## config.mk

```make
export PLATFORM = asap7
export DESIGN_NAME = encrypt_pipe_shift_wb
export DESIGN_NICKNAME = d
export VERILOG_FILES = /design/src/rtl/encrypt_pipe_pkg.sv /design/src/rtl/encrypt_pipe_onehot_enc.sv /design/src/rtl/encrypt_pipe_shift_wb.sv
export SDC_FILE = /design/constraint.sdc
export NUM_CORES = 1
export LEC_CHECK = 0
export BUFFER_PORTS_ARGS = -buffer_cell BUFx2_ASAP7_75t_R
export CAP_MARGIN = 20
export CORE_MARGIN = 0.75
export CORE_UTILIZATION = 35
export CORNER = BC
export CTS_CLUSTER_DIAMETER = 10
export DETAILED_ROUTE_END_ITERATION = 10
export GPL_ROUTABILITY_DRIVEN = 0
export SYNTH_ARGS = -nofsm -noshare
export SYNTH_HDL_FRONTEND = slang
export SYNTH_HIERARCHICAL = 1
export SYNTH_MINIMUM_KEEP_SIZE = 0
export SYNTH_SLANG_ARGS = --single-unit
```

## constraint.sdc

```tcl
# times in ps, capacitances in fF
create_clock -name clk -period 550 [get_ports clk]
set_clock_uncertainty 10 [all_clocks]
set_input_delay 27.5 -clock clk [delete_from_list [all_inputs] [get_ports clk]]
set_output_delay 27.5 -clock clk [all_outputs]
set_load 2 [all_outputs]
```

## src/rtl/encrypt_pipe_pkg.sv

```systemverilog
// Shared constants and types for the shift-cipher pipeline.
package encrypt_pipe_pkg;

  localparam logic [7:0] ASCII_UPPER_BASE = 8'd65;
  localparam logic [7:0] ASCII_LOW_BASE   = 8'd97;
  localparam int         ALPHA_LEN        = 26;
  localparam logic [7:0] BAD_CHAR         = 8'h3F;

  typedef enum logic [1:0] {
    KEY_K1,
    KEY_K2,
    KEY_K3
  } key_sel_t;

endpackage

```

## src/rtl/encrypt_pipe_onehot_enc.sv

```systemverilog
// Collapses a 26-bit one-hot alpha vector to its index.
module encrypt_pipe_onehot_enc
  import encrypt_pipe_pkg::*;
(
  input  logic [ALPHA_LEN-1:0] i_onehot,
  output logic [4:0]           o_idx,
  output logic                 o_ok
);

  logic [ALPHA_LEN-1:0] w_low_clr;

  assign w_low_clr = i_onehot & (i_onehot - ALPHA_LEN'(1));
  assign o_ok      = (i_onehot != '0) && (w_low_clr == '0);

  always_comb begin
    o_idx = '0;
    for (int i = 0; i < ALPHA_LEN; i++) begin
      if (i_onehot[i]) o_idx = 5'(i);
    end
  end

endmodule

```

## src/rtl/encrypt_pipe_shift_wb.sv

```systemverilog
// Write-back stage: one-hot to ASCII decode, output FIFO,
// character count and key rotation.
module encrypt_pipe_shift_wb
  import encrypt_pipe_pkg::*;
#(
  parameter int DEPTH = 2,
  parameter int CNT_W = 16
) (
  input  logic             clk,
  input  logic             rst,
  input  logic             en,
  input  logic             mode,
  input  logic             shift_en,
  input  logic             is_alpha_upper_case,
  input  logic             is_alpha_low_case,
  input  logic [31:0]      extended_shift_data,
  input  logic [2:0]       rot_freq,
  output logic             stall_out,
  output logic [7:0]       dout,
  output logic             dout_valid,
  input  logic             dout_ready,
  output logic             onehot_err,
  output logic [CNT_W-1:0] char_cnt,
  output logic [1:0]       key_sel
);

  localparam int AW = $clog2(DEPTH);
  localparam logic [AW-1:0] PTR_ONE  = AW'(1);
  localparam logic [AW:0]   CNT_ONE  = (AW+1)'(1);
  localparam logic [AW:0]   CNT_FULL = (AW+1)'(DEPTH);

  logic [7:0]       r_mem [DEPTH];
  logic [AW-1:0]    r_rd_ptr;
  logic [AW-1:0]    r_wr_ptr;
  logic [AW:0]      r_count;
  logic             r_err;
  logic [CNT_W-1:0] r_cnt;
  logic [2:0]       r_rot;
  key_sel_t         r_key;

  logic             w_alpha;
  logic             w_upper;
  logic [4:0]       w_idx;
  logic             w_ok;
  logic [7:0]       w_base;
  logic [7:0]       w_byte;
  logic             w_err;
  logic             w_push;
  logic             w_pop;
  logic             w_wrap;
  logic [2:0]       w_rot_nxt;
  key_sel_t         w_key_nxt;
  logic             w_unused;

  assign w_unused = ^extended_shift_data[31:ALPHA_LEN];

  encrypt_pipe_onehot_enc u_enc (
    .i_onehot (extended_shift_data[ALPHA_LEN-1:0]),
    .o_idx    (w_idx),
    .o_ok     (w_ok)
  );

  assign w_upper = is_alpha_upper_case;
  assign w_alpha = mode & shift_en &
                   (is_alpha_upper_case | is_alpha_low_case);
  // Both case flags set decodes as upper but is still flagged.
  assign w_base  = w_upper ? ASCII_UPPER_BASE : ASCII_LOW_BASE;
  assign w_err   = w_alpha &
                   (~w_ok | (is_alpha_upper_case & is_alpha_low_case));

  always_comb begin
    w_byte = extended_shift_data[7:0];
    if (w_alpha) begin
      w_byte = w_ok ? (w_base + {3'b000, w_idx}) : BAD_CHAR;
    end
  end

  assign stall_out  = (r_count == CNT_FULL);
  assign dout_valid = (r_count != '0);
  assign dout       = dout_valid ? r_mem[r_rd_ptr] : 8'h00;
  assign w_push     = en & ~stall_out;
  assign w_pop      = dout_valid & dout_ready;

  assign onehot_err = r_err;
  assign char_cnt   = r_cnt;
  assign key_sel    = r_key;

  assign w_wrap = (r_rot == rot_freq);

  always_comb begin
    w_rot_nxt = r_rot;
    w_key_nxt = r_key;
    if (w_push && w_alpha) begin
      if (w_wrap) begin
        w_rot_nxt = 3'd0;
        unique case (r_key)
          KEY_K1:  w_key_nxt = KEY_K2;
          KEY_K2:  w_key_nxt = KEY_K3;
          default: w_key_nxt = KEY_K1;
        endcase
      end else begin
        w_rot_nxt = r_rot + 3'd1;
      end
    end
  end

  always_ff @(posedge clk or negedge rst) begin
    if (!rst) begin
      for (int i = 0; i < DEPTH; i++) r_mem[i] <= 8'h00;
      r_rd_ptr <= '0;
      r_wr_ptr <= '0;
      r_count  <= '0;
      r_err    <= 1'b0;
      r_cnt    <= '0;
      r_rot    <= 3'd0;
      r_key    <= KEY_K1;
    end else begin
      if (w_push) begin
        r_mem[r_wr_ptr] <= w_byte;
        r_wr_ptr        <= r_wr_ptr + PTR_ONE;
        r_cnt           <= r_cnt + CNT_W'(1);
      end
      if (w_pop) r_rd_ptr <= r_rd_ptr + PTR_ONE;
      if (w_push && !w_pop)      r_count <= r_count + CNT_ONE;
      else if (!w_push && w_pop) r_count <= r_count - CNT_ONE;
      r_err <= w_push & w_err;
      r_rot <= w_rot_nxt;
      r_key <= w_key_nxt;
    end
  end

endmodule

```

Word level (Yosys, flattened, before mapping)
Index checks and enable logic that the tools add are counted.

Register bits: 42. Logic and storage cells: 89.

Add/sub/neg operators: 8. $lt $le $gt $ge: 3. Equal/unequal tests: 3. Mux-type cells: 39. Bitwise logic cells: 14. Reductions and logical operators: 13.

Operators by type and width (number): 8-bit 2-to-1 mux (7); 5-bit 2-to-1 mux (10); 4-bit 2-to-1 mux (8); 26-bit AND (1); 26-bit logical NOT (1); 26-bit nonzero test (1); 26-bit by 1-bit subtractor with 26-bit output, second input constant (1); 16-bit by 1-bit adder with 16-bit output, second input constant (1); 16-bit bitwise mux (1); 3-bit 2-to-1 mux (5); 7-bit by 5-bit adder with 8-bit output (1); 8-bit demux with 1-bit select (1); 2-bit 2-to-1 mux (4); 1-bit AND (7); 6-bit 2-to-1 mux (1); 1-bit logical AND (5); 2-bit >= comparator, second input constant (2); 1-bit inverter with 2-bit output (2); 2-bit case mux with 2 select lines (1); 2-bit nonzero test (2); 3-bit by 1-bit adder with 3-bit output, second input constant (1); 3-bit == test (1); 1-bit adder, second input constant (2); 2-bit by 1-bit adder with 2-bit output, second input constant (1); 10 further kinds (13).

Longest topological paths before layout
Gate-level depths: netlist of the first run.

Word-level depth: 29. Mapped depth: 10. Depth with buffers taken out: 10.

Modules after synthesis
Netlist of the first run, hierarchy kept.

By module, submodules not included: encrypt_pipe_shift_wb (instances 1, cells an instance 241, area each 35.196 um2); encrypt_pipe_onehot_enc (instances 1, cells an instance 91, area each 8.602 um2).

Worst setup path before layout of the first run
OpenSTA, ideal clock, no wires.

Path kind: input to register. Start: input extended_shift_data[0]. End: register r_mem[7] (netlist bit). Data arrival time: 242.9 ps. Setup slack: 282.0 ps. Stages: 9. Buffers on the path: 0. Cell sequence: OR5x1 > OR4x1 > OR4x1 > AO221x1 > OR5x1 > AOI211x1 > NAND2x1 > OA211x2 > AOI21x1.

Word-level cells in the longest chain between the ends: 7. Elaborated cells between the ends (all ways): 8. Those cells by class: 1 x add/sub; 3 x mux; 1 x bitwise; 3 x reduce/logical.

Ends and longest elaborated chain: start: declaration (RTL line encrypt_pipe_shift_wb.sv:16) `input logic [31:0] extended_shift_data,`; 26-bit by 1-bit subtractor with 26-bit output (RTL line encrypt_pipe_onehot_enc.sv:12) `assign w_low_clr = i_onehot & (i_onehot - ALPHA_LEN'(1));`; 26-bit AND (RTL line encrypt_pipe_onehot_enc.sv:12); 26-bit logical NOT (RTL line encrypt_pipe_onehot_enc.sv:13) `assign o_ok = (i_onehot != '0) && (w_low_clr == '0);`; 1-bit logical AND (*) (RTL line encrypt_pipe_onehot_enc.sv:13); named net w_ok (RTL line encrypt_pipe_shift_wb.sv:44) `logic w_ok;`; 8-bit 2-to-1 mux (*) (RTL line encrypt_pipe_shift_wb.sv:74) `w_byte = w_ok ? (w_base + {3'b000, w_idx}) : BAD_CHAR;`; 8-bit 2-to-1 mux (*) (RTL line encrypt_pipe_shift_wb.sv:73) `if (w_alpha) begin`; 16-bit bitwise mux (*) (RTL line encrypt_pipe_shift_wb.sv:119) `r_mem[r_wr_ptr] <= w_byte;`; end signal: indexed assignment (RTL line encrypt_pipe_shift_wb.sv:119); end: declaration (RTL line encrypt_pipe_shift_wb.sv:32) `logic [7:0] r_mem [DEPTH];`.

The timed path passes the listed nets; every way through them passes the cells marked *. A chain may end at the register's enable or synchronous reset.

Worst setup path in the final report of the first run
Start: input extended_shift_data[5]. End: register r_mem[1] (netlist bit).

The elaborated chain is that of the path after synthesis.

==> results.md, run 1 <==
Synthesis:
- The count of state elements after synthesis is 42.
- The Yosys warning count is 33.
- Synthesis handed over a netlist of approximately 330 instances.
- The combined area of all synthesized cells is around 44 µm².
- The sequential share of the synthesized area is 36.4%.
- The post-synthesis area per instance is between 0.1 and 0.15 µm².
- After synthesis, the largest area contributor takes up between 30 and 40% of total cell area.
- Counting instances in the post-synthesis netlist gives the leading cell types as INVx1_ASAP7_75t_R (53), DFFASRHQNx1_ASAP7_75t_R (42), AO21x1_ASAP7_75t_R (32), OA211x2_ASAP7_75t_R (19).
- In the synthesized netlist the dominant register cell turns out to be DFFASRHQNx1_ASAP7_75t_R.
- The largest total area in the synthesized netlist belongs to DFFASRHQNx1_ASAP7_75t_R.
- By instance count, the leading cell after synthesis is INVx1_ASAP7_75t_R.
- Ranked by total cell area, the synthesized netlist is headed by DFFASRHQNx1_ASAP7_75t_R (36%), AO21x1_ASAP7_75t_R (6.4%), INVx1_ASAP7_75t_R (5.3%).
- The synthesized netlist contains 33 unique library cells.
- For this run, asynchronously set or reset flops after synthesis account for 100%.

Route:
- The count of antenna-violating nets left after detailed routing is 0.
- The routed wire length on M4 is 56 µm.
- After detailed routing, the M3 layer carries 406 µm of wire.
- For this block, the initial DRC count from the detailed router was 82.
- The average wire length per cell after detail routing is roughly 1.6 µm.
- The number of vias after detailed routing is 3422.
- In the final routing, the length of wire on M2 measures roughly 350 µm.
- The DRC violation count after routing is 0.
- The total detailed-routing wirelength is 841 µm.
- The detailed-router iteration count before antenna repair is 3.
- The number of vias per cell after detailed routing is ~6.6.

Critical path:
- The worst register-to-register path begins at char_cnt[5]$_DFFE_PN0P_.
- Tracing the worst setup path back leads to its startpoint at extended_shift_data[5].
- The worst setup path is captured at a flip-flop.
- The worst-case register-to-register setup slack is 340 ps.
- The biggest cell delay along the critical path is about 38 ps.
- STA puts the critical path data arrival time at a little over 300 ps.
- The cell at the slowest stage of the critical path is OR5x1_ASAP7_75t_R.
- Traced cell by cell, the critical path runs through BUFx2, BUFx2, OR5x1, OR4x1, OR4x1, AO221x1, OR5x1, AOI211x1, INVx1, OA21x2, AO21x1, AO21x1.
- The worst setup path is of the input pin to flip-flop kind.
- Data on the critical path is required at its endpoint by 578 ps.
- The kind of cell with the highest combined delay on the critical path is simple AND/OR/NAND/NOR gates.
- The category of the worst setup path launch point is an input pin.
- The number of buffers and inverters on the critical path is 3.
- Along the worst path, the maximum fanout reaches 8.

Power and ir drop:
- The worst-case IR drop observed on VDD is 5870 µV.
- In this run the power density over the cells is approximately 11000 mW/mm².
- The static power due to leakage is about 0.028 µW.

CTS:
- The total number of clock tree sinks is 42.
- After clock tree synthesis, the clock-pin slew on the worst setup and hold paths is ~19 ps.
- TritonCTS built the clock tree.
- The H-tree generated during clock tree synthesis spans 2 levels.
- The largest buffer count on any clock path is 2.
- The root buffer selected by CTS is BUFx4_ASAP7_75t_R.
- Clock tree synthesis inserted a total of 5 buffers.
- At the later pin of the worst-skew pair, clock insertion delay measures 42 ps.
- The number of buffers added for setup after CTS is 0.

STA:
- Static timing analysis puts the maximum clock frequency at between 3000 and 4000 MHz.
- Setup violations remaining at the end of the flow were counted as 0.
- The hold violation total from the final report is 11.
- For the pin with the worst max-slew slack, the measured transition is approximately 140 ps.
- The post-route clock period utilization is 50.2%.
- Headroom to the max-slew limit came out at between 50% and 60%.
- Setup repair after global routing left no endpoint under its margin.
- Across all setup checks in the final design, the least slack found is around 270 ps.
- The max-slew violation count came to 0.
- Counting I/O delays and the setup requirement, the final critical path takes about 280 ps.
- Hold timing on the final database bottoms out at a slack of -4.57 ps.
- For the final routed database, the setup TNS stands at 0 ps.

Final layout:
- In the final layout, flip-flops and latches occupy ~16 µm².
- Of the cells placed in the final design, the portion with a size suffix greater than 1 is between 30% and 40%.
- In the final layout, the multi-input gates occupy approximately 25 µm².
- The total of fill cells in the finished design is around 670.
- The final cell utilization of the core is 43.1%.
- The number of diodes added for antenna fixing is 0.
- The final-stage net count is 482.
- The finished layout holds ~520 standard cells, fillers aside.
- The area growth from synthesis to final layout is 21.7%.

Global routing:
- For this run, global-route usage on M2 was measured as 15.3%.
- The aggregate global-route resource usage is between 6 and 7%.
- Global routing consumed, on the M4 layer, around 1.4% of the routing resources.
- The largest net degree at the start of global routing is 43.
- The global routing stage identified its most utilized layer as M2.
- The first-pass GRT wire length is between 1000 and 1500 µm.
- The via count of the first global-routing pass was around 3200.
- The total grt overflow is 0.
- For this run, global-route usage on M3 was measured as a little over an eighth.

Outcome:
- The run finished, with violations left.
- The checks that failed: hold timing.

Floorplan:
- From bottom edge to top edge, the die measures 12.7 µm.
- The area of the placeable core is 124 µm².
- During I/O placement, the number of pins put on the boundary was 72.
- The effective utilization at floorplan is between 30% and 40%.
- The floorplan die area is ~160 µm².
- The die extent in x is approximately 13 µm.
- Row generation in the floorplan step produced between 40 and 50 rows.

Place:
- OpenSTA, run right after detailed placement, puts the worst setup slack at around 250 ps.
- The post-placement cell count is ~500.
- The estimated wirelength of the detail-placed design is 656 µm.
- In this run the tool buffered the top-level ports with between 60 and 70 buffer cells.

Job:
- The tool flagged a number of max-cap violations equal to 0.

Hold path:
- The class of the most critical hold timing path is input pin to async pin.
-- flip-flops by register name (all words and copies together) (netlist names) --
| name | count |
|---|---|
| char_cnt | 16 |
| r_mem | 16 |
| r_rot | 3 |
| key_sel | 2 |
| r_count | 2 |
| onehot_err | 1 |
| r_rd_ptr | 1 |
| r_wr_ptr | 1 |
-- layout make-up --
type / instances / share of cell area [%]
Clock buffer: 7 / 1.72
Clock inverter: 1 / 0.164
Inverter: 53 / 4.35
Multi-Input combinational cell: 227 / 46.6
Sequential cell: 42 / 29.9
Tap cell: 82 / 4.49
Tie cell: 42 / 3.45
Timing Repair Buffer: 68 / 9.30
-- power by group --
| group | switching (µW) | internal, µW |
|---|---|---|
| clock network | 39.0 | 43.3 |
| registers | 60.1 | 184 |
| logic | 121 | 153 |
| total | 220 | 380 |
-- final timing paths --
check	depth (start not counted)	endpoint
min in group clk	3	onehot_err$_DFF_PN0_
setup / recovery	12	r_mem[1]$_DFFE_PN0P_
setup reg to reg	4	char_cnt[15]$_DFFE_PN0P_
hold / removal	1	char_cnt[11]$_DFFE_PN0P_
max in group asynchronous	1	char_cnt[14]$_DFFE_PN0P_
hold reg to reg	1	r_mem[5]$_DFFE_PN0P_
-- logic make-up (layout without fill, tap and decap cells) --
logic type                 Yosys count  count (layout)  share of synthesized area, %
and+or+nand+nor                    108             108                          23.0
adders and majority gates            3               3                         0.899
xor gates and xnor gates            24              24                          8.89
other                                1              42                        0.0999
DFF                                 42              42                          36.4
buffers and inverters               62             129                          6.79
AOI/OAI and AO/OA                   92              92                          23.9
-- placed cells by master, fill, tap and decap left out, types with 2 or more instances in the layout --
cell type	n
INVx1_ASAP7_75t_R	53
XNOR2x1_ASAP7_75t_R	3
MAJx2_ASAP7_75t_R	3
BUFx2_ASAP7_75t_R	68
TIEHIx1_ASAP7_75t_R	42
OR4x1_ASAP7_75t_R	11
AO22x1_ASAP7_75t_R	4
AOI21x1_ASAP7_75t_R	8
OR3x1_ASAP7_75t_R	15
OA22x2_ASAP7_75t_R	4
BUFx4_ASAP7_75t_R	5
OR3x4_ASAP7_75t_R	2
AO221x1_ASAP7_75t_R	4
OR4x2_ASAP7_75t_R	4
OAI22x1_ASAP7_75t_R	2
OR2x2_ASAP7_75t_R	14
AND3x1_ASAP7_75t_R	7
AND4x1_ASAP7_75t_R	3
NAND2x1_ASAP7_75t_R	15
XNOR2x2_ASAP7_75t_R	14
NOR2x1_ASAP7_75t_R	14
AO21x1_ASAP7_75t_R	32
AND2x2_ASAP7_75t_R	15
XOR2x2_ASAP7_75t_R	7
DFFASRHQNx1_ASAP7_75t_R	42
OAI21x1_ASAP7_75t_R	7
OR5x1_ASAP7_75t_R	7
OA211x2_ASAP7_75t_R	19
AO211x2_ASAP7_75t_R	2
OA21x2_ASAP7_75t_R	7
-- what timing repair did --
item	4_1_cts	5_1_grt
hold buffers	3	0
gates resized for setup	0	0
hold endpoints to repair	4	0
setup endpoints to repair	0	0
-- per-layer routing --
layer	vias to the layer above	part of all wire [%]
M7	-	0
M6	0	0
M3	178	48
M4	42	6.7
M2	1881	41
M1	1321	-
M5	0	3.6
-- per-stage QoR --
| stage | hold slack [ps] | area [µm²] | total power, µW |
|---|---|---|---|
| after global routing | 2.02 | 53.3 | 623 |
| after floorplan | 0.597 | 45.6 | 456 |
| after CTS | 0.722 | 53.3 | 604 |
| after detailed placement | 28.9 | 52.1 | 523 |
| after global placement | 28.7 | 52.1 | 520 |
| final | -4.57 | 53.3 | 600 |
Power figures use the tool's default switching activity.
==> inputs of run 2 (changes only) <==
--- a/config.mk
+++ b/config.mk
@@ -5,6 +5,7 @@
 export SDC_FILE = /design/constraint.sdc
 export NUM_CORES = 1
 export LEC_CHECK = 0
+export ABC_AREA = 1
 export BUFFER_PORTS_ARGS = -buffer_cell BUFx2_ASAP7_75t_R
 export CAP_MARGIN = 20
 export CORE_MARGIN = 0.75
==> constraint.sdc (replaced) <==
# times in ps, capacitances in fF
create_clock -name clk -period 240 [get_ports clk]
set_clock_uncertainty 10 [all_clocks]
set_input_delay 12 -clock clk [delete_from_list [all_inputs] [get_ports clk]]
set_output_delay 12 -clock clk [all_outputs]
set_load 2 [all_outputs]
==> results.md, run 2 <==
CTS:
- The total number of clock tree sinks is 42.
- For the worst-skew pair, the clock arrives at the later sink with an insertion delay of roughly 42 ps.
- CTS placed an instance of BUFx4_ASAP7_75t_R at the clock tree root.
- TritonCTS built the clock tree.
- In this run the deepest clock path goes through 2 buffers.
- The H-tree generated during clock tree synthesis spans 2 levels.
- The number of CTS-inserted buffers is 5.
- In this run the post-CTS setup repair buffer count came out at 0.
- Clock-pin slew was measured on the worst setup and hold paths at about 17 ps.

Synthesis:
- The most numerous cell in the Yosys netlist is INVx1_ASAP7_75t_R.
- The prevailing post-synth register cell is DFFASRHQNx1_ASAP7_75t_R.
- After synthesis, the largest area contributor takes up around 33% of total cell area.
- In the synthesized netlist, the cells that appear most often are INVx1_ASAP7_75t_R (66), NOR2x1_ASAP7_75t_R (50), DFFASRHQNx1_ASAP7_75t_R (42), NAND2x1_ASAP7_75t_R (37), AOI21x1_ASAP7_75t_R (28).
- During synthesis, Yosys emitted a total of 33 warnings.
- Counting distinct cell types in the post-synthesis netlist gives 39.
- The count of state elements after synthesis is 42.
- The cell taking the most area after synthesis is DFFASRHQNx1_ASAP7_75t_R.
- A synthesized cell averages ~0.13 µm².
- The combined area of all synthesized cells is ~48 µm².
- In the post-synthesis netlist, the biggest area contributors are DFFASRHQNx1_ASAP7_75t_R (33%), NOR2x1_ASAP7_75t_R (9.0%), XOR2x2_ASAP7_75t_R (8.3%).
- Of the synthesized area, sequential elements account for between 30% and 40%.
- In the synthesized netlist the async set-or-reset flop fraction comes to 100%.
- Synthesis handed over a netlist of approximately 370 instances.

Floorplan:
- The floorplan die area is around 180 µm².
- The die extent in x is roughly 13 µm.
- The number of cell rows is 43.
- The total area inside the core boundary comes to between 100 and 150 µm².
- The floorplan step set the die height to around 13 µm.
- During I/O placement, the number of pins put on the boundary was 72.
- The effective utilization at floorplan is 35.6%.

Route:
- The DRC violation count after routing is 0.
- Dividing the detail-routed wire length by the instance count gives approximately 1.4 µm.
- The violation count after the first detailed-routing iteration is 28.
- The count of antenna-violating nets left after detailed routing is 0.
- The number of vias per cell after detailed routing is between 5 and 6.
- Summing over every cut layer, the via total after detailed routing is about 3400.
- The total detailed-routing wirelength is around 850 µm.
- The detailed-router iteration count before antenna repair is 3.

Critical path:
- By startpoint and endpoint, the worst setup path is classified as input pin to flip-flop.
- The worst setup path is captured at a flip-flop.
- The data arrival time of the critical path is about 240 ps.
- The maximum fanout encountered on the critical timing path is 3.
- At the worst endpoint, the required time is roughly 260 ps.
- STA classifies the critical path startpoint as an input pin.

Final layout:
- The design area is between 60 and 70 µm².
- Of the cells placed in the final design, the portion with a size suffix greater than 1 is slightly below 40%.
- The final-stage net count is approximately 570.
- The library cells used most frequently in the layout, excluding fill and tap cells, are BUFx2_ASAP7_75t_R (82), INVx1_ASAP7_75t_R (65), NOR2x1_ASAP7_75t_R (50).
- Leaving out fill and tap cells, the most frequent cell in the layout is BUFx2_ASAP7_75t_R.
- At the end of the flow the core is filled with cells to 45.5%.
- From synthesis to final layout, the design area changed by 27.8%.
- The number of diodes added for antenna fixing is 0.

STA:
- Setup violations remaining at the end of the flow were counted as 0.
- The worst slack on hold paths is between 2 and 2.5 ps.
- The time the worst path needs with I/O delays and setup is 227 ps.
- In the post-route analysis, the smallest setup slack over all paths is roughly 13 ps.
- The transition at the pin with the smallest max-transition slack is ~110 ps.
- After layout, the worst path uses between 90% and 100% of the clock period.
- The peak clock frequency supported by timing is 4400 MHz.
- The hold violation total from the final report came to 0.
- The max-slew violation count is 0.
- Setup repair after global routing left no endpoint under its margin.
- The relative slew slack is about two thirds.

Global routing:
- The largest net degree at the start of global routing is 23.
- The via count of the first global-routing pass was around 3400.
- The first global-routing pass estimated 1470 µm of wire.
- Summed over all layers, the global routing overflow is 0.
- The aggregate global-route resource usage is ~6.3%.

Place:
- The estimated wirelength of the detail-placed design is roughly 700 µm.
- The pre-CTS setup slack is -25.0 ps.
- The instance area after placement is around 60 µm².
- The count of input and output buffers is 65.

Power and ir drop:
- For this design the total switching power over the nets is around 590 µW.
- The switching portion of total power is between 40% and 50%.
- The share of total power in combinational logic is 54.4%.
- The relative contribution of the clock network to total power is between 10 and 15%.
- VDD sags by at most 5980 µV.
- Per report_power, the sequential group accounts for roughly 36% of the total.
- The static power due to leakage is roughly 0.034 µW.
- The power density over cell area is between 20000 and 25000 mW/mm².
- The internal portion of the total power is 863 µW.
- Power comes to approximately 1500 µW.

Job:
- Max-cap violations in this run came to 0.

Hold path:
- The min-delay analysis places its worst path in the category input pin to flip-flop.

Outcome:
- The flow ran to the end, and the final reports show no timing, DRC or antenna violations.
-- run 2: worst paths after layout --
check	startpoint	endpoint	slack, ps	cells past startpoint
worst min register to register	char_cnt[11]$_DFFE_PN0P_	char_cnt[11]$_DFFE_PN0P_	35	1
min in group asynchronous	rst	r_rot[2]$_DFFE_PN0P_	4	4
max in group asynchronous	rst	char_cnt[10]$_DFFE_PN0P_	152	5
worst max register to register	r_count[0]$_DFFE_PN0P_	r_mem[5]$_DFFE_PN0P_	34	6
worst min-delay path	shift_en	onehot_err$_DFF_PN0_	2	4
worst max-delay path	extended_shift_data[3]	r_mem[5]$_DFFE_PN0P_	13	20
-- run 2: logic make-up (layout without fill, tap and decap cells) --
kind of cell	Yosys count	in the layout	share of synthesized area, %
buf+inv	80	199	8.80
simple gates	136	136	29.0
xor+xnor	26	26	8.65
other cells	1	42	0.0904
flops	42	42	32.9
compound gates	87	87	20.6
-- run 2: power groups by stage --
stage / clock (µW) / combinational [µW] / sequential [µW]
after floorplan: 0 / 667 / 493
after CTS: 152 / 801 / 518
final: 148 / 792 / 517
after global routing: 158 / 834 / 526
after global placement: 0 / 788 / 524
after detailed placement: 0 / 794 / 526
-- run 2: final cells by class --
class / count / area [µm²]
Multi-Input combinational cell: 249 / 28.2
Clock inverter: 1 / 0.0729
Sequential cell: 42 / 15.9
Clock buffer: 7 / 0.656
Tap cell: 86 / 2.51
Inverter: 74 / 3.54
Timing Repair Buffer: 117 / 9.13
Tie cell: 42 / 1.84
Fill cell: 730 / 74.2
-- run 2: worst max-delay path, stage by stage --
cell                 delay [ps]
BUFx2_ASAP7_75t_R            11
BUFx2_ASAP7_75t_R            17
AOI21x1_ASAP7_75t_R          11
OAI21x1_ASAP7_75t_R           9
AOI21x1_ASAP7_75t_R          10
OAI21x1_ASAP7_75t_R           8
AOI21x1_ASAP7_75t_R          11
OAI21x1_ASAP7_75t_R           9
AOI21x1_ASAP7_75t_R          10
OAI21x1_ASAP7_75t_R           9
AOI21x1_ASAP7_75t_R          10
OAI21x1_ASAP7_75t_R           8
AOI21x1_ASAP7_75t_R          10
OAI21x1_ASAP7_75t_R          10
NAND2x1_ASAP7_75t_R          12
NOR2x1_ASAP7_75t_R           13
NAND2x1_ASAP7_75t_R          14
XOR2x2_ASAP7_75t_R           27
OAI21x1_ASAP7_75t_R          10
AOI21x1_ASAP7_75t_R          10
-- run 2: metrics by stage --
step,cells,TNS [ps]
global placement,595,-293
finish,618,0
CTS,618,0
detailed placement,595,-321
floorplan,413,-4.55
global route,618,0
-- run 2: metal layers --
metal / vias up / GRT usage (%) / wire, µm / part of all wire (%)
M1: 1442 / - / - / -
M5: 0 / 1.68 / 23 / 2.7
M4: 42 / 1.49 / 38 / 4.5
M3: 114 / 13.1 / 432 / 51
M6: 0 / 0 / 0 / 0
M2: 1821 / 14.1 / 356 / 42
M7: - / 0 / 0 / 0
-- run 2: timing repair --
item,4_1_cts,5_1_grt
resized for setup,0,0
hold buffers,15,0
hold endpoints to repair,61,0
==> inputs of run 3 (changes only) <==
--- a/config.mk
+++ b/config.mk
@@ -8,12 +8,13 @@
 export ABC_AREA = 1
 export BUFFER_PORTS_ARGS = -buffer_cell BUFx2_ASAP7_75t_R
 export CAP_MARGIN = 20
-export CORE_MARGIN = 0.75
+export CORE_MARGIN = 1
 export CORE_UTILIZATION = 35
 export CORNER = BC
 export CTS_CLUSTER_DIAMETER = 10
 export DETAILED_ROUTE_END_ITERATION = 10
 export GPL_ROUTABILITY_DRIVEN = 0
+export PLACE_DENSITY_LB_ADDON = 0.15
 export SYNTH_ARGS = -nofsm -noshare
 export SYNTH_HDL_FRONTEND = slang
 export SYNTH_HIERARCHICAL = 1
==> constraint.sdc (replaced) <==
# times in ps, capacitances in fF
create_clock -name clk -period 240 [get_ports clk]
set_clock_uncertainty 10 [all_clocks]
set_input_delay 12 -clock clk [delete_from_list [all_inputs] [get_ports clk]]
set_output_delay 12 -clock clk [all_outputs]
set_load 10 [all_outputs]
==> results.md, run 3 (synthesis results as in run 2) <==
Global routing:
- The via count of the first global-routing pass is 3417.
- The total grt overflow is 0.
- The aggregate global-route resource usage is under 10%.
- Entering global routing, the biggest net connects 42 pins.
- The first global-routing pass estimated between 1000 and 1500 µm of wire.

Power and ir drop:
- Combinational cells account for roughly three fifths of the total power.
- The sequential share of power is 29.0%.
- The switching power is around 840 µW.
- The relative contribution of the clock network to total power is 9.1%.
- Cell internal power was estimated by the tool at about 900 µW.
- For this design the ratio of total power to cell area is 27900 mW/mm².
- The static power due to leakage is ~0.033 µW.
- Net switching is between 40 and 50% of the power.
- The maximum resistive drop on vdd is around 6900 µV.
- Overall power consumption after layout is estimated at approximately 1700 µW.

CTS:
- The CTS tree is done.
- The H-tree generated during clock tree synthesis spans 2 levels.
- The total number of clock tree sinks is 42.
- The number of buffers added for setup after CTS is 0.
- The root buffer selected by CTS is BUFx4_ASAP7_75t_R.
- The largest buffer count on any clock path is 2.
- For the worst-skew pair, the clock arrives at the later sink with an insertion delay of between 40 and 50 ps.
- The post-cts repair resize count is 0.
- TritonCTS created 5 clock buffers.
- The clock transition at the register clock pins on the worst setup and hold paths after CTS is 16 ps.
- The number of buffers inserted for hold repair after clock tree synthesis is 15.

Critical path:
- The kind of critical path is input pin to flip-flop.
- The critical path required time is ~260 ps.
- The number of buffers and inverters on the critical path is 4.
- The maximum fanout encountered on the critical timing path is 8.
- The library cell appearing most often on the critical path is AND2x4_ASAP7_75t_R.
- The critical path goes through BUFx2, BUFx2, NOR2x2, AND3x4, AND2x4, AND3x4, INVx3, AND2x4, OR5x1, NOR3x1, AND2x4, INVx2, OA21x2, AOI21x1.
- The biggest cell delay along the critical path is between 30 and 40 ps.
- The cell at the slowest stage of the critical path is OR5x1_ASAP7_75t_R.
- The worst setup path is launched from an input pin.
- STA classifies the critical path endpoint as a flip-flop.
- At the worst endpoint, the arrival time is 247 ps.
- The cell family contributing the most delay on the critical path is simple AND/OR/NAND/NOR gates.

Place:
- The instance area after placement is between 50 and 60 µm².
- The count of buffers added on input and output ports is 65.
- Detailed placement finished with a half-perimeter wire length of roughly 730 µm.

Floorplan:
- In this run the vertical extent of the chip is roughly 14 µm.
- The floorplan die area is around 190 µm².
- The number of cell rows is 43.
- The boundary pin count is between 70 and 80.
- From left edge to right edge, the die measures 13.8 µm.
- The effective utilization at floorplan is a little over a third.
- The area of the placeable core is ~140 µm².

Final layout:
- The number of antenna diodes in the final layout is 0.
- The final-stage net count is 571.
- The library cell used most frequently in the layout, excluding fill and tap cells, is BUFx2_ASAP7_75t_R.
- The multi-input combinational cells in the finished layout cover a total of between 20 and 30 µm².
- The total of fill cells in the finished design is 765.
- The post-route netlist has about two fifths of its cells at a drive strength greater than 1.
- Leaving out fill and tap cells, the most frequent cells in the layout are BUFx2_ASAP7_75t_R (80), INVx1_ASAP7_75t_R (65), NOR2x1_ASAP7_75t_R (50).
- The finished cells cover slightly above 60 µm².
- The area growth from synthesis to final layout is 27.3%.
- The total area of sequential cells is 15.9 µm².

STA:
- The hold violation total from the final report is 0.
- Setup violations remaining at the end of the flow were counted as 0.
- Dividing the final minimum period by the clock period gives a little over nine tenths.
- Setup repair after global routing left no endpoint under its margin.
- The max-slew violation count came to 0.
- The smallest clock period supported by the final layout is computed as roughly 230 ps.
- In this run the tightest slew margin relative to its limit is 54.2%.
- At the pin with the least slew margin, the transition time is 147 ps.
- The peak clock frequency supported by timing is around 4300 MHz.

Route:
- The total detailed-routing wirelength is between 800 and 900 µm.
- The detailed-router iteration count before antenna repair is 2.
- The length of routed wiring on M2 is ~340 µm.
- After detailed routing, the average wire length per cell comes to between 1 and 1.5 µm.
- The routed layout has around 3400 vias.
- The violation count after the first detailed-routing iteration is 26.
- The DRC violation count after routing is 0.
- The count of antenna-violating nets left after detailed routing is 0.
- The total length of routed M3 wires is 443 µm.
- The number of vias per cell after detailed routing is 5.60.
- The routed wire length on M4 is ~53 µm.

Hold path:
- In this run the worst hold path is classified as input pin to flip-flop.

Outcome:
- The flow ran to the end, and the final reports show no timing, DRC or antenna violations.

Job:
- The max-cap check violation count is 0.
==> run 3: cell count changes in the layout (fill, tap and decap cells not counted), sizes merged <==
cell and change:
BUF -4
==> run 3: through the flow <==
step	hold slack [ps]	instances	util (%)	TNS, ps	setup slack (ps)
detailed placement	31.6	592	43.9	-314	-24.8
global placement	31.3	592	43.9	-280	-22.4
floorplan	-14.9	413	-	-4.55	-2.28
finish	2.41	614	45.3	0	9.79
global route	2.16	614	45.3	0	3.43
CTS	1.59	614	45.3	0	12.0
==> run 3: worst reg2reg max path, stage by stage, from the launching register on <==
cell	delay [ps]
DFFASRHQNx1_ASAP7_75t_R	60
OAI21x1_ASAP7_75t_R	25
BUFx3_ASAP7_75t_R	31
NOR2x2_ASAP7_75t_R	41
NOR2x1_ASAP7_75t_R	18
AO21x1_ASAP7_75t_R	14
==> run 3: final timing paths <==
kind                                          start                       end  slack (ps)  depth (start not counted)
min in group asynchronous                       rst     r_mem[15]$_DFFE_PN0P_           8                          3
max                          extended_shift_data[3]      r_mem[6]$_DFFE_PN0P_          10                         14
min reg2reg                char_cnt[11]$_DFFE_PN0P_  char_cnt[11]$_DFFE_PN0P_          35                          1
max in group asynchronous                       rst      r_mem[8]$_DFFE_PN0P_         162                          4
max reg2reg                  r_count[1]$_DFFE_PN0P_      r_mem[0]$_DFFE_PN0P_          29                          5
min                          extended_shift_data[0]      r_mem[8]$_DFFE_PN0P_           2                          5
==> run 3: layout make-up <==
class                   count  share of cell area, %
clock inverters             1                  0.118
clock buffers               6                   1.11
flip-flops and latches     42                   25.8
multi-input cells         249                   45.7
well taps                  86                   4.07
inverters                  74                   5.75
tie cells                  42                   2.98
repair buffers            114                   14.4
==> run 3: layer usage <==
| layer | part of all wire, % | vias to the layer above | GRT usage (%) |
|---|---|---|---|
| M3 | 50 | 124 | 12.5 |
| M4 | 6.0 | 40 | 1.53 |
| M7 | 0 | - | 0 |
| M1 | - | 1435 | - |
| M2 | 39 | 1837 | 12.7 |
| M5 | 4.3 | 0 | 2.18 |
| M6 | 0 | 0 | 0 |
==> run 3: power by group through the flow <==
| stage | registers [µW] | logic [µW] | clock network, µW |
|---|---|---|---|
| 6_report | 499 | 1060 | 156 |
| 5_1_grt | 506 | 1110 | 169 |
| 4_1_cts | 500 | 1080 | 161 |
| 3_5_place_dp | 507 | 1070 | 0 |
| 3_3_place_gp | 506 | 1060 | 0 |
| 2_1_floorplan | 493 | 916 | 0 |
